## src/rtl/imem_ctrl_pkg.sv

```systemverilog
// Shared types and constants for the instruction-memory fetch controller.
package imem_ctrl_pkg;

    typedef enum logic [1:0] {
        IDLE = 2'd0,
        LOAD = 2'd1,
        RUN  = 2'd2,
        HALT = 2'd3
    } fetch_state_t;

    localparam logic [31:0] ECALL_WORD = 32'h0000_0073;
    localparam logic [31:0] PC_INCR    = 32'd4;

endpackage : imem_ctrl_pkg

```

## src/rtl/pc_sequencer.sv

```systemverilog
// Program counter register: restart to RESET_PC, else stall > branch > +4 while advancing.
module pc_sequencer
    import imem_ctrl_pkg::*;
#(
    parameter logic [31:0] RESET_PC = 32'h0000_0000
) (
    input  logic        clk,
    input  logic        reset,
    input  logic        restart_i,
    input  logic        advance_i,
    input  logic        stall_i,
    input  logic        branch_taken_i,
    input  logic [31:0] branch_target_i,
    output logic [31:0] pc_o
);

    logic [31:0] pc_q;
    logic [31:0] pc_d;

    always_comb begin
        // NOTE: pc_d takes a default before any branch so no path can leave it unassigned and infer a latch.
        pc_d = pc_q;
        if (restart_i) begin
            pc_d = RESET_PC;
        end else if (advance_i && !stall_i) begin
            if (branch_taken_i) begin
                pc_d = branch_target_i & 32'hFFFF_FFFC;
            end else begin
                pc_d = pc_q + PC_INCR;
            end
        end
    end

    always_ff @(posedge clk or posedge reset) begin
        // NOTE: flops use non-blocking assignments so every register samples pre-edge values.
        if (reset) begin
            pc_q <= RESET_PC;
        end else begin
            pc_q <= pc_d;
        end
    end

    assign pc_o = pc_q;

endmodule : pc_sequencer

```

## src/rtl/imem_fetch_ctrl.sv

```systemverilog
// Shares one IMEM port between the boot loader (writes) and the core fetch path (reads);
// owns the run/halt FSM, the loader address counter and the retired-instruction counter.
module imem_fetch_ctrl
    import imem_ctrl_pkg::*;
#(
    parameter int unsigned ADDR_SIZE = 8,
    parameter int unsigned INST_SIZE = 32,
    parameter logic [31:0] RESET_PC  = 32'h0000_0000
) (
    input  logic                 clk,
    input  logic                 reset,
    input  logic                 load_en,
    input  logic                 run_en,
    input  logic                 load_valid,
    output logic                 load_ready,
    input  logic [INST_SIZE-1:0] load_data,
    input  logic                 load_last,
    output logic                 imem_we,
    output logic [ADDR_SIZE-1:0] imem_waddr,
    output logic [INST_SIZE-1:0] imem_wdata,
    output logic [ADDR_SIZE-1:0] imem_addr,
    input  logic [INST_SIZE-1:0] imem_rdata,
    input  logic                 stall,
    input  logic                 branch_taken,
    input  logic [31:0]          branch_target,
    output logic [31:0]          pc_out,
    output logic [INST_SIZE-1:0] instr_out,
    output logic                 instr_valid,
    output logic                 halted,
    output logic [ADDR_SIZE:0]   load_words,
    output logic [31:0]          instr_count
);

    fetch_state_t         state_q;
    logic [ADDR_SIZE-1:0] waddr_q;
    logic [ADDR_SIZE:0]   load_words_q;
    logic [31:0]          instr_count_q;
    logic [31:0]          pc;

    logic in_run;
    logic can_start;
    logic start_load;
    logic start_run;
    logic accept;
    logic load_done;
    logic ecall;

    assign in_run     = (state_q == RUN);
    assign can_start  = (state_q == IDLE) || (state_q == HALT);
    assign start_load = can_start && load_en;
    assign start_run  = can_start && !load_en && run_en;

    assign load_ready = (state_q == LOAD);
    assign accept     = load_ready && load_valid;
    assign load_done  = accept && (load_last || (waddr_q == '1));

    // Write side is only live in LOAD, read side only in RUN, so the port is never contended.
    assign imem_we     = accept;
    assign imem_waddr  = accept ? waddr_q : '0;
    assign imem_wdata  = accept ? load_data : '0;
    assign imem_addr   = in_run ? pc[ADDR_SIZE+1:2] : '0;
    assign instr_out   = in_run ? imem_rdata : '0;
    assign instr_valid = in_run && !stall;
    assign ecall       = instr_valid && (instr_out == INST_SIZE'(ECALL_WORD));

    assign halted      = (state_q == HALT);
    assign load_words  = load_words_q;
    assign instr_count = instr_count_q;
    assign pc_out      = pc;

    always_ff @(posedge clk or posedge reset) begin
        if (reset) begin
            state_q      <= IDLE;
            waddr_q      <= '0;
            load_words_q <= '0;
        end else begin
            case (state_q)
                IDLE, HALT: begin
                    if (start_load) begin
                        state_q <= LOAD;
                        waddr_q <= '0;
                    end else if (start_run) begin
                        state_q <= RUN;
                    end
                end
                LOAD: begin
                    if (load_done) begin
                        state_q      <= IDLE;
                        load_words_q <= {1'b0, waddr_q} + (ADDR_SIZE+1)'(1);
                        waddr_q      <= '0;
                    end else if (accept) begin
                        waddr_q <= waddr_q + ADDR_SIZE'(1);
                    end
                end
                RUN: begin
                    if (ecall) begin
                        state_q <= HALT;
                    end
                end
                default: state_q <= IDLE;
            endcase
        end
    end

    always_ff @(posedge clk or posedge reset) begin
        if (reset) begin
            instr_count_q <= '0;
        end else if (start_run) begin
            instr_count_q <= '0;
        end else if (instr_valid && (instr_count_q != 32'hFFFF_FFFF)) begin
            instr_count_q <= instr_count_q + 32'd1;
        end
    end

    // ECALL freezes the PC on its own address; HALT then keeps it frozen.
    pc_sequencer #(
        .RESET_PC (RESET_PC)
    ) u_pc_sequencer (
        .clk             (clk),
        .reset           (reset),
        .restart_i       (start_run),
        .advance_i       (in_run && !ecall),
        .stall_i         (stall),
        .branch_taken_i  (branch_taken),
        .branch_target_i (branch_target),
        .pc_o            (pc)
    );

endmodule : imem_fetch_ctrl

```

## config.mk

```make
export PLATFORM = ihp-sg13g2
export DESIGN_NAME = imem_fetch_ctrl
export DESIGN_NICKNAME = d
export VERILOG_FILES = /design/src/rtl/imem_ctrl_pkg.sv /design/src/rtl/pc_sequencer.sv /design/src/rtl/imem_fetch_ctrl.sv
export SDC_FILE = /design/constraint.sdc
export NUM_CORES = 1
export LEC_CHECK = 0
export BUFFER_PORTS_ARGS = -buffer_cell sg13g2_buf_2
export CORE_MARGIN = 24
export CORE_UTILIZATION = 48
export DETAILED_ROUTE_END_ITERATION = 7
export PLACE_DENSITY = 0.8
export SETUP_SLACK_MARGIN = 0.3
export SLEW_MARGIN = 20
export SYNTH_ARGS = -nofsm -noshare
export SYNTH_HDL_FRONTEND = slang
export SYNTH_SLANG_ARGS = --single-unit
```

## constraint.sdc

```tcl
create_clock -name clk -period 1.9 [get_ports clk]
set_clock_uncertainty 0.2 [all_clocks]
set_input_delay 0.285 -clock clk [delete_from_list [all_inputs] [get_ports clk]]
set_output_delay 0.285 -clock clk [all_outputs]
set_load 0.02 [all_outputs]
```

==> out/results.ini, run 1 <==
[status]
status = complete, but fails checks
violations = fanout limit

[sta]
relSlewSlack_pct = 87.2
period_share_pct = 88.4
worst_slew_pin_slew_ns = 0.320
fmax_mhz = 596
hold_viol_final = 0
rsz0062_at_grt = true
report.final.setup_viol = 0
layout_setup_ws_ns = 0.221
whs_ns = 0.0285
min_period_ns = 1.68
slew_viol_final = 0
drv_fanout = 1
fin_setup_tns_ns = 0

[placement]
gp_congestion = 0.633
dp_hpwl_um = 26600
placed_area_um2 = 13700
port_buffers = 256
pre_cts_ws_ns = 0.0992

[logic_synthesis]
ys_types = 37
netlist_area_um2 = 11600
netlist.area_leader.share_pct = 34.1
synthTopCellsByArea = dfrbpq_1 34%, and2_1 8.2%, nand2_1 5.8%
yosys_register_bits = 81
ys_warn_count = 1
syn_inst = 846
seq_area_frac_synth_pct = 34.1
synth_top_area_cell = dfrbpq_1
syn_avg_cell_area_um2 = 13.7

[cts]
htreeDepth = 4
cts_buffer_depth = 2
cts_tree = done
clk_pin_slew_ns = 0.03
numCtsBuffers = 17
clock-root-buffer = buf_8
cts.sinks = 81
clock_latency_ns = 0.30

[power]
leakagePower_nw = 599
powerDensity_nw_per_um2 = 450
vdd_ir_drop_max_uv = 7300

[worst_setup_path]
crit_type = reg -> out
crit_arrival_ns = 1.19
critPathMaxFanout = 6
cpPeakStageDelay_ns = 0.19
crit_chain = buf_2 -> nor2b_2 -> nand2_2 -> inv_4 -> buf_8 -> buf_8 -> and2_1 -> buf_8
startpoint_type = flip-flop
end_kind = output port
crit_path_frequent_cell = buf_8
required_ns = 1.41
crit_family = buffers and inverters
slowest_stage = dfrbpq_2
cp_num_buf_inv = 5

[cells_and_area]
fin_area_um2 = 16200
multi_input_area_um2 = 6380
diodes = 0
fillers = 1125
final_nets = 1303
syn2layout_area_growth_pct = 39.7
drive_gt1_share_pct = 33.0
regArea_um2 = 4010

[routing]
wl_per_cell_um = 31.0
drc_errors = 0
viasPerCell = 6.41
num_vias = 7770
first_pass_iters = 4
drtIter0Drc = 671
drt-total-wl_um = 37600
ant_nets = 0

[grt]
grt_usage_pct = 10.5
grt_overflow_total = 0
antenna_found_initial = 0
grt_pass1_wl_um = 50300
grt_pass1_vias = 7225
grt_max_degree = 17

[floorplan]
start_util_pct = 49.4
io_pins = 261
taps = 0
num_rows = 40
die-height_um = 204
die_x_um = 204
die-area_um2 = 41500
core_area_um2 = 23500

[run]
max-cap-violations = 0

[worst_hold_path]
hp-class = in -> async

[Yosys cell counts (all sizes together)]
| cell | n |
|---|---|
| xor2 | 2 |
| and3 | 9 |
| nand3 | 46 |
| inv | 32 |
| dlygate4sd2 | 1 |
| nor3 | 29 |
| a21o | 12 |
| nand2b | 7 |
| o21ai | 71 |
| nor2b | 2 |
| nor4 | 22 |
| and2 | 105 |
| nand4 | 46 |
| tielo | 1 |
| xnor2 | 6 |
| nand3b | 14 |
| dfrbpq | 81 |
| a22oi | 8 |
| or4 | 10 |
| and4 | 16 |
| or2 | 7 |
| nand2 | 94 |
| a221oi | 16 |
| buf | 100 |
| a21oi | 36 |
| or3 | 26 |
| mux2 | 8 |
| nor2 | 39 |
[per-layer routing]
layer / vias to the layer above / wire length [um] / GRT usage (%)
Metal1: 3737 / - / -
Metal2: 3638 / 19000 / 24.9
Metal3: 387 / 16400 / 17.5
Metal4: 8 / 2120 / 0.127
Metal5: - / 60 / 0.0251
[repair_timing]
action,in CTS,in global routing
pin swaps,13,61
setup buffers,13,46
hold endpoints to repair,1,0
endpoints found under the setup margin,138,137
cloned,0,0
hold buffers,1,0
gates resized for setup,49,120
[registers in the layout, summed over array words and instances, names as in the netlist]
signal               flops
instr_count             32
load_words               9
state_q                  2
u_pc_sequencer.pc_o     30
waddr_q                  8
[worst reg2reg max path: stages (launching register included)]
cell and delay (ns):
dfrbpq_2 0.21, nand4_1 0.21, or4_1 0.29, buf_1 0.12, or3_1 0.16, a21oi_2 0.14
a21o_1 0.14
[cells by family (layout without fill, tap and decap cells)]
family                 after synthesis  count (layout)  synth area share (%)
other                                1               2                0.0624
flip-flops                          81              81                  34.1
AND/OR/NAND/NOR                    472             472                  39.4
XOR/XNOR                             8               8                 0.999
buffers and inverters              133             498                  11.7
multiplexers                         8               8                  1.25
AO/OA/AOI/OAI                      143             143                  12.5
[power breakdown]
group / internal, mW / switching (mW) / total (mW)
clock network: 1.28 / 0.601 / 1.88
logic: 1.11 / 1.26 / 2.36
registers: 2.78 / 0.286 / 3.07
total: 5.17 / 2.14 / 7.31
[cell type report]
type                       count  share of cell area [%]
clock buffer                  17                    4.61
sequential                    81                    24.7
inverter                      32                    1.15
clock inverter                15                   0.503
tie                            2                  0.0894
multi-input combinational    631                    39.3
timing repair buffer         434                    29.6
[stage by stage]
step,total power [mW],instances,util [%]
global placement,4.87,1120,58.1
floorplan,4.29,847,-
finish,7.31,1212,69.1
detailed placement,4.91,1120,58.1
CTS,6.95,1166,63.5
global route,7.61,1212,69.1
[cells in the final DEF, fill, tap and decap left out, drive strengths merged]
master / netlist / final
nand2: 94 / 94
dlygate4sd3: 0 / 1
dfrbpq: 81 / 81
mux2: 8 / 8
a21oi: 36 / 36
a221oi: 16 / 16
tielo: 1 / 2
or3: 26 / 26
or4: 10 / 10
and2: 105 / 105
and4: 16 / 16
nor4: 22 / 22
and3: 9 / 9
xor2: 2 / 2
nand3: 46 / 46
nand4: 46 / 46
nand3b: 14 / 14
nor2: 39 / 39
o21ai: 71 / 71
xnor2: 6 / 6
or2: 7 / 7
nor2b: 2 / 2
inv: 32 / 47
buf: 100 / 450
a21o: 12 / 12
nor3: 29 / 29
a22oi: 8 / 8
nand2b: 7 / 7
[worst paths after layout]
kind	from	to	slack, ns	depth (start not counted)
worst max-delay path	state_q[1]	imem_wdata[8]	0.22	8
worst min-delay path	reset	u_pc_sequencer.pc_o[22]	0.03	2
worst max register to register	instr_count[23]	instr_count[9]	0.31	6
worst min register to register	load_words[0]	load_words[0]	0.08	2
max in group asynchronous	reset	u_pc_sequencer.pc_o[10]	0.99	4
min in group clk	branch_target[2]	u_pc_sequencer.pc_o[2]	0.06	4
Power figures use the tool's default switching activity.
==> inputs of run 2 (changes only) <==
--- a/config.mk
+++ b/config.mk
@@ -6,6 +6,7 @@
 export NUM_CORES = 1
 export LEC_CHECK = 0
 export BUFFER_PORTS_ARGS = -buffer_cell sg13g2_buf_2
+export CORE_ASPECT_RATIO = 0.8
 export CORE_MARGIN = 24
 export CORE_UTILIZATION = 48
 export DETAILED_ROUTE_END_ITERATION = 7
==> out/results.ini, run 2 (synthesis results as in run 1) <==
[status]
status = complete, but fails checks
violations = fanout limit

[worst_setup_path]
required_ns = 1.41  ; about the same
end_kind = output port
rrSetupSlack_ns = 0.30  ; about the same
crit_arrival_ns = 1.21  ; +0.02 ns
critPathMaxFanout = 6  ; unchanged
crit_type = reg -> out
startpoint_type = flip-flop

[sta]
relSlewSlack_pct = 83.4  ; -3.8 points
period_share_pct = 89.5  ; +1.1 points
worst_slew_pin_slew_ns = 0.416  ; +0.0956 ns
rsz0062_at_grt = true
fin_setup_tns_ns = 0  ; unchanged
drv_fanout = 1  ; unchanged
whs_ns = 0.0730  ; +0.0444 ns
report.final.setup_viol = 0  ; unchanged
min_period_ns = 1.70  ; +0.0210 ns
slew_viol_final = 0  ; unchanged
fmax_mhz = 588  ; -1.2%
hold_viol_final = 0  ; unchanged

[cts]
numCtsBuffers = 17  ; unchanged
cts_buffer_depth = 2  ; unchanged
cts_tree = done
clock_latency_ns = 0.30  ; about the same
clock-root-buffer = buf_8
clk_pin_slew_ns = 0.03  ; about the same
cts.sinks = 81  ; unchanged
htreeDepth = 4  ; unchanged

[cells_and_area]
syn2layout_area_growth_pct = 42.0
diodes = 0  ; unchanged
fin_util_pct = 69.8  ; +0.72 points
drive_gt1_share_pct = 34.5  ; +1.5 points
final_nets = 1312  ; +0.69%
largest_reg_flops = 32  ; unchanged
final_cell_mix = 256 x buf_2, 106 x buf_1, 99 x and2_1
final_common_cell = buf_2

[power]
combinationalPowerShare_pct = 32.8  ; +0.5 points
cellInternalPower_mw = 5.20  ; +0.68%
powerDensity_nw_per_um2 = 449  ; -0.31%
leakagePower_nw = 595  ; -0.75%
p_sw_share_pct = 29.7  ; +0.41 points
seq_power_share_pct = 41.8  ; about the same
power.clock.fraction_pct = 25.4  ; -0.4 points
vdd_ir_drop_max_uv = 11400  ; +56%
p_switching_mw = 2.20  ; +2.7%

[floorplan]
start_util_pct = 49.2  ; -0.27 points
num_rows = 36  ; -10%
die-height_um = 187  ; -8.1%
io_pins = 261  ; unchanged
die-area_um2 = 41600  ; +0.22%
die_x_um = 222  ; +9.0%
core_area_um2 = 23600  ; +0.56%
taps = 0  ; unchanged

[worst_hold_path]
hp-class = in -> async

[grt]
grt_usage_pct = 11.2  ; +0.76 points
grt_overflow_total = 0  ; unchanged
grt_max_degree = 17  ; unchanged
antenna_found_initial = 0  ; unchanged
grt_pass1_vias = 7536  ; +4.3%
grt_pass1_wl_um = 53400  ; +6.2%

[routing]
first_pass_iters = 5  ; +1
viasPerCell = 6.39  ; -0.32%
drtIter0Drc = 696  ; +3.7%
wl_per_cell_um = 32.1  ; +3.6%
drt-total-wl_um = 39200  ; +4.4%
num_vias = 7803  ; +0.42%
ant_nets = 0  ; unchanged
drc_errors = 0  ; unchanged

[run]
max-cap-violations = 0  ; unchanged

[placement]
dp_hpwl_um = 28200  ; +5.7%
port_buffers = 256  ; unchanged
gp_congestion = 0.658  ; +4.0%

==> run 2: metal layers <==
metal   wire length (um)  global-route usage (%)  vias to the layer above
Metal3             18600                    20.2                      360
Metal2             18700                    25.1                     3676
Metal1                 -                       -                     3759
Metal4              1870                  0.0650                        8
Metal5                26                       0                        -
==> run 2: cell type report <==
type | count | area [um2]
sequential | 81 | 4010
tie | 2 | 14.5
timing repair buffer | 443 | 5020
clock inverter | 15 | 81.6
fill | 1129 | 7140
clock buffer | 17 | 749
inverter | 32 | 194
multi-input combinational | 631 | 6430
==> run 2: worst paths after layout <==
kind | startpoint | cells past startpoint | to
worst min register to register | load_words[0] | 2 | load_words[0]
max in group asynchronous | reset | 4 | instr_count[22]
worst max-delay path | state_q[1] | 8 | imem_wdata[28]
min in group clk | load_words[0] | 2 | load_words[0]
worst max register to register | state_q[1] | 10 | instr_count[23]
worst min-delay path | reset | 2 | state_q[0]
==> run 2: per-stage QoR <==
stage                     worst slack, ns  std cells  total power, mW  area [um2]
after floorplan                     0.306        847             4.29       11600
after global placement              0.102       1124             4.90       13800
after detailed placement           0.0901       1124             4.95       13800
after CTS                           0.260       1178             7.09       15400
after global routing                0.129       1221             7.70       16500
final                               0.200       1221             7.41       16500
==> run 2: power groups by stage <==
stage,clock network [mW],registers [mW],logic [mW]
5_1_grt,1.97,3.13,2.59
3_5_place_dp,0,3.08,1.87
6_report,1.88,3.10,2.43
4_1_cts,1.89,3.06,2.13
3_3_place_gp,0,3.07,1.83
2_1_floorplan,0,3.07,1.22
==> run 2: what timing repair did <==
item,CTS,global route
endpoints found under the hold margin,1,0
endpoints found under the setup margin,124,130
setup buffers,21,43
resized for setup,77,114
pin swaps,14,47
hold buffers,1,0
==> run 2: worst max-delay path: stages, from the launching register on <==
cell and delay (ns):
dfrbpq_2 0.21, buf_2 0.09, nor2b_2 0.08, nand2_2 0.09, inv_4 0.07, buf_8 0.09
buf_16 0.07, and2_1 0.12, buf_8 0.10
==> inputs of run 3 (changes only) <==
--- a/config.mk
+++ b/config.mk
@@ -5,12 +5,13 @@
 export SDC_FILE = /design/constraint.sdc
 export NUM_CORES = 1
 export LEC_CHECK = 0
+export ABC_AREA = 1
 export BUFFER_PORTS_ARGS = -buffer_cell sg13g2_buf_2
 export CORE_ASPECT_RATIO = 0.8
 export CORE_MARGIN = 24
-export CORE_UTILIZATION = 48
+export CORE_UTILIZATION = 45
 export DETAILED_ROUTE_END_ITERATION = 7
-export PLACE_DENSITY = 0.8
+export PLACE_DENSITY = 0.79
 export SETUP_SLACK_MARGIN = 0.3
 export SLEW_MARGIN = 20
 export SYNTH_ARGS = -nofsm -noshare
==> out/results.ini, run 3 <==
[status]
status = complete, but fails checks
violations = fanout limit, setup timing

[sta]
rsz0062_at_grt = true
whs_ns = 0.0342  ; -0.0387 ns
hold_viol_final = 0  ; unchanged
drv_fanout = 1  ; unchanged
min_period_ns = 2.85  ; +1.15 ns
worst_slew_pin_slew_ns = 0.242  ; -0.173 ns
report.final.setup_viol = 55  ; +55
period_share_pct = 150  ; +61 points
slew_viol_final = 0  ; unchanged
relSlewSlack_pct = 90.3  ; +6.9 points
fin_setup_tns_ns = -36.11  ; -36.11 ns
layout_setup_ws_ns = -0.952  ; -1.15 ns
fmax_mhz = 351  ; -40%

[cells_and_area]
multi_input_area_um2 = 4940  ; -23%
diodes = 0  ; unchanged
largest_reg_flops = 32  ; unchanged
final_nets = 1314  ; +0.15%
drive_gt1_share_pct = 39.7  ; +5.3 points
fillers = 711  ; -37%
final_cell_mix = 242 x buf_2, 196 x buf_1, 89 x inv_1
final_common_cell = buf_2
fin_util_pct = 81.7  ; +12 points
instances_no_fill = 1223  ; +0.16%
regArea_um2 = 3980  ; -0.81%
syn2layout_area_growth_pct = 75.4

[logic_synthesis]
yosys_register_bits = 81  ; unchanged
ys_warn_count = 1  ; unchanged
synth_most_common_cell = nand2_1
netlist_area_um2 = 9340  ; -20%
seq_area_frac_synth_pct = 42.5  ; +8.4 points
netlist_top_cells_count = 90 x nand2_1, 83 x inv_1, 81 x dfrbpq_1, 63 x o21ai_1, 61 x nor2_1
netlist.area_leader.share_pct = 42.5  ; +8.4 points
ys_types = 29  ; -22%
synth_top_area_cell = dfrbpq_1
synth-main-ff-cell = dfrbpq_1
synthTopCellsByArea = dfrbpq_1 42%, nand2_1 7.0%, o21ai_1 6.1%
syn_inst = 700  ; -17%
syn_avg_cell_area_um2 = 13.3  ; -2.9%

[floorplan]
core_area_um2 = 20100  ; -15%
taps = 0  ; unchanged
io_pins = 261  ; unchanged
die-height_um = 177  ; -5.5%
num_rows = 33  ; -8.3%
start_util_pct = 46.6  ; -2.6 points
die-area_um2 = 37000  ; -11%
die_x_um = 209  ; -5.8%

[grt]
grt_pass1_vias = 6680  ; -11%
antenna_found_initial = 0  ; unchanged
grt_pass1_wl_um = 48300  ; -9.5%
grt_usage_pct = 11.4  ; +0.20 points
grt_max_degree = 17  ; unchanged
grt_overflow_total = 0  ; unchanged

[worst_setup_path]
crit_arrival_ns = 2.82  ; +1.61 ns
end_kind = flip-flop
critPathMaxFanout = 6  ; unchanged
crit_type = reg -> reg
required_ns = 1.87  ; +0.46 ns
startpoint_type = flip-flop

[routing]
first_pass_iters = 5  ; unchanged
dr_wl_metal3_um = 17300  ; -7.3%
num_vias = 7197  ; -7.8%
wl_per_cell_um = 30.9  ; -3.9%
drtIter0Drc = 662  ; -4.9%
viasPerCell = 5.88  ; -7.9%
wl_metal4_um = 3140  ; +67%
ant_nets = 0  ; unchanged
drc_errors = 0  ; unchanged
drt-total-wl_um = 37800  ; -3.7%
wl_metal2_um = 17400  ; -7.2%

[cts]
clock_latency_ns = 0.29  ; about the same
clk_pin_slew_ns = 0.03  ; about the same
cts.sinks = 81  ; unchanged
cts_tree = done
htreeDepth = 4  ; unchanged
numCtsBuffers = 17  ; unchanged
clock-root-buffer = buf_8
cts_buffer_depth = 2  ; unchanged

[placement]
dp.cells = 1068  ; -5.0%
dp_hpwl_um = 23000  ; -18%
port_buffers = 256  ; unchanged
gp_congestion = 0.622  ; -5.5%

[run]
max-cap-violations = 0  ; unchanged

[power]
finalPower_mw = 8.51  ; +15%
leakagePower_nw = 422  ; -29%
powerDensity_nw_per_um2 = 519  ; +16%
vdd_ir_drop_max_uv = 13300  ; +16%

[worst_hold_path]
hp-class = in -> reg

-- run 3: changes by cell type in the layout (fill, tap and decap cells not counted), sizes merged, moves of 13 or more --
cell	change
and2	-104
buf	+89
nor2b	+56
inv	+53
nor2	+26
or3	-26
nand2b	+25
nor4	-17
a21oi	-16
a221oi	-16
and4	-16
nand3	+13
-- run 3: report_power, final --
part / switching (mW) / internal [mW] / total [mW]
logic: 1.85 / 1.75 / 3.59
registers: 0.191 / 2.84 / 3.03
clock network: 0.605 / 1.28 / 1.89
total: 2.64 / 5.87 / 8.51
-- run 3: worst max-delay path, stage by stage (launching register included) --
cell and delay [ns]:
dfrbpq_2 0.19, nand2_2 0.06, nor3_2 0.13, nand4_1 0.18
nor3_2 0.13, nand4_1 0.18, nor3_2 0.15, nand4_1 0.19
nor3_2 0.14, nand4_1 0.15, nor3_2 0.12, nand3_1 0.15
nor3_2 0.10, nand3_1 0.17, buf_1 0.13, nand2_2 0.06
buf_8 0.09, buf_2 0.09, nand3_1 0.09, nand2_1 0.05
-- run 3: kinds of logic after synthesis --
group	after synthesis	share of synthesized area [%]
multiplexers	7	1.36
AO/OA/AOI/OAI	93	9.42
flip-flops	81	42.5
XOR/XNOR	15	2.33
AND/OR/NAND/NOR	377	35.7
other	1	0.0777
buffers and inverters	126	8.67
-- run 3: final cells by class --
cell class / instances / area share [%]
clock inverter: 15 / 0.499
tie: 2 / 0.0886
timing repair buffer: 531 / 37.4
multi-input combinational: 492 / 30.2
inverter: 85 / 2.97
sequential: 81 / 24.3
clock buffer: 17 / 4.58
-- run 3: through the flow --
| stage | area (um2) | setup slack, ns |
|---|---|---|
| after global placement | 12600 | -0.431 |
| final | 16400 | -0.952 |
| after floorplan | 9550 | -0.797 |
| after CTS | 15000 | -0.584 |
| after global routing | 16400 | -1.09 |
| after detailed placement | 12600 | -0.588 |
-- run 3: path summary, 6_finish.rpt --
| kind | startpoint | end | slack, ns | depth (start not counted) |
|---|---|---|---|---|
| max | instr_count[1] | instr_count[29] | -0.95 | 19 |
| min | branch_target[30] | u_pc_sequencer.pc_o[30] | 0.03 | 3 |
| max reg2reg | instr_count[1] | instr_count[29] | -0.95 | 19 |
| min reg2reg | instr_count[23] | instr_count[23] | 0.10 | 2 |
| max in group asynchronous | reset | u_pc_sequencer.pc_o[22] | 0.90 | 4 |
| min in group asynchronous | reset | u_pc_sequencer.pc_o[5] | 0.06 | 2 |
-- run 3: per-layer routing --
layer	vias to the layer above	track usage, %	part of all wire [%]
Metal5	-	0	0.050
Metal2	3377	26.9	46
Metal1	3381	-	-
Metal3	431	19.0	46
Metal4	8	0.693	8.3
-- run 3: timing repair --
action                                 in CTS  in global routing
setup endpoints to repair                 124                134
setup buffers                              90                 33
hold buffers                                0                  0
pin swaps                                  22                 39
endpoints found under the hold margin       0                  0
resized for setup                         125                128
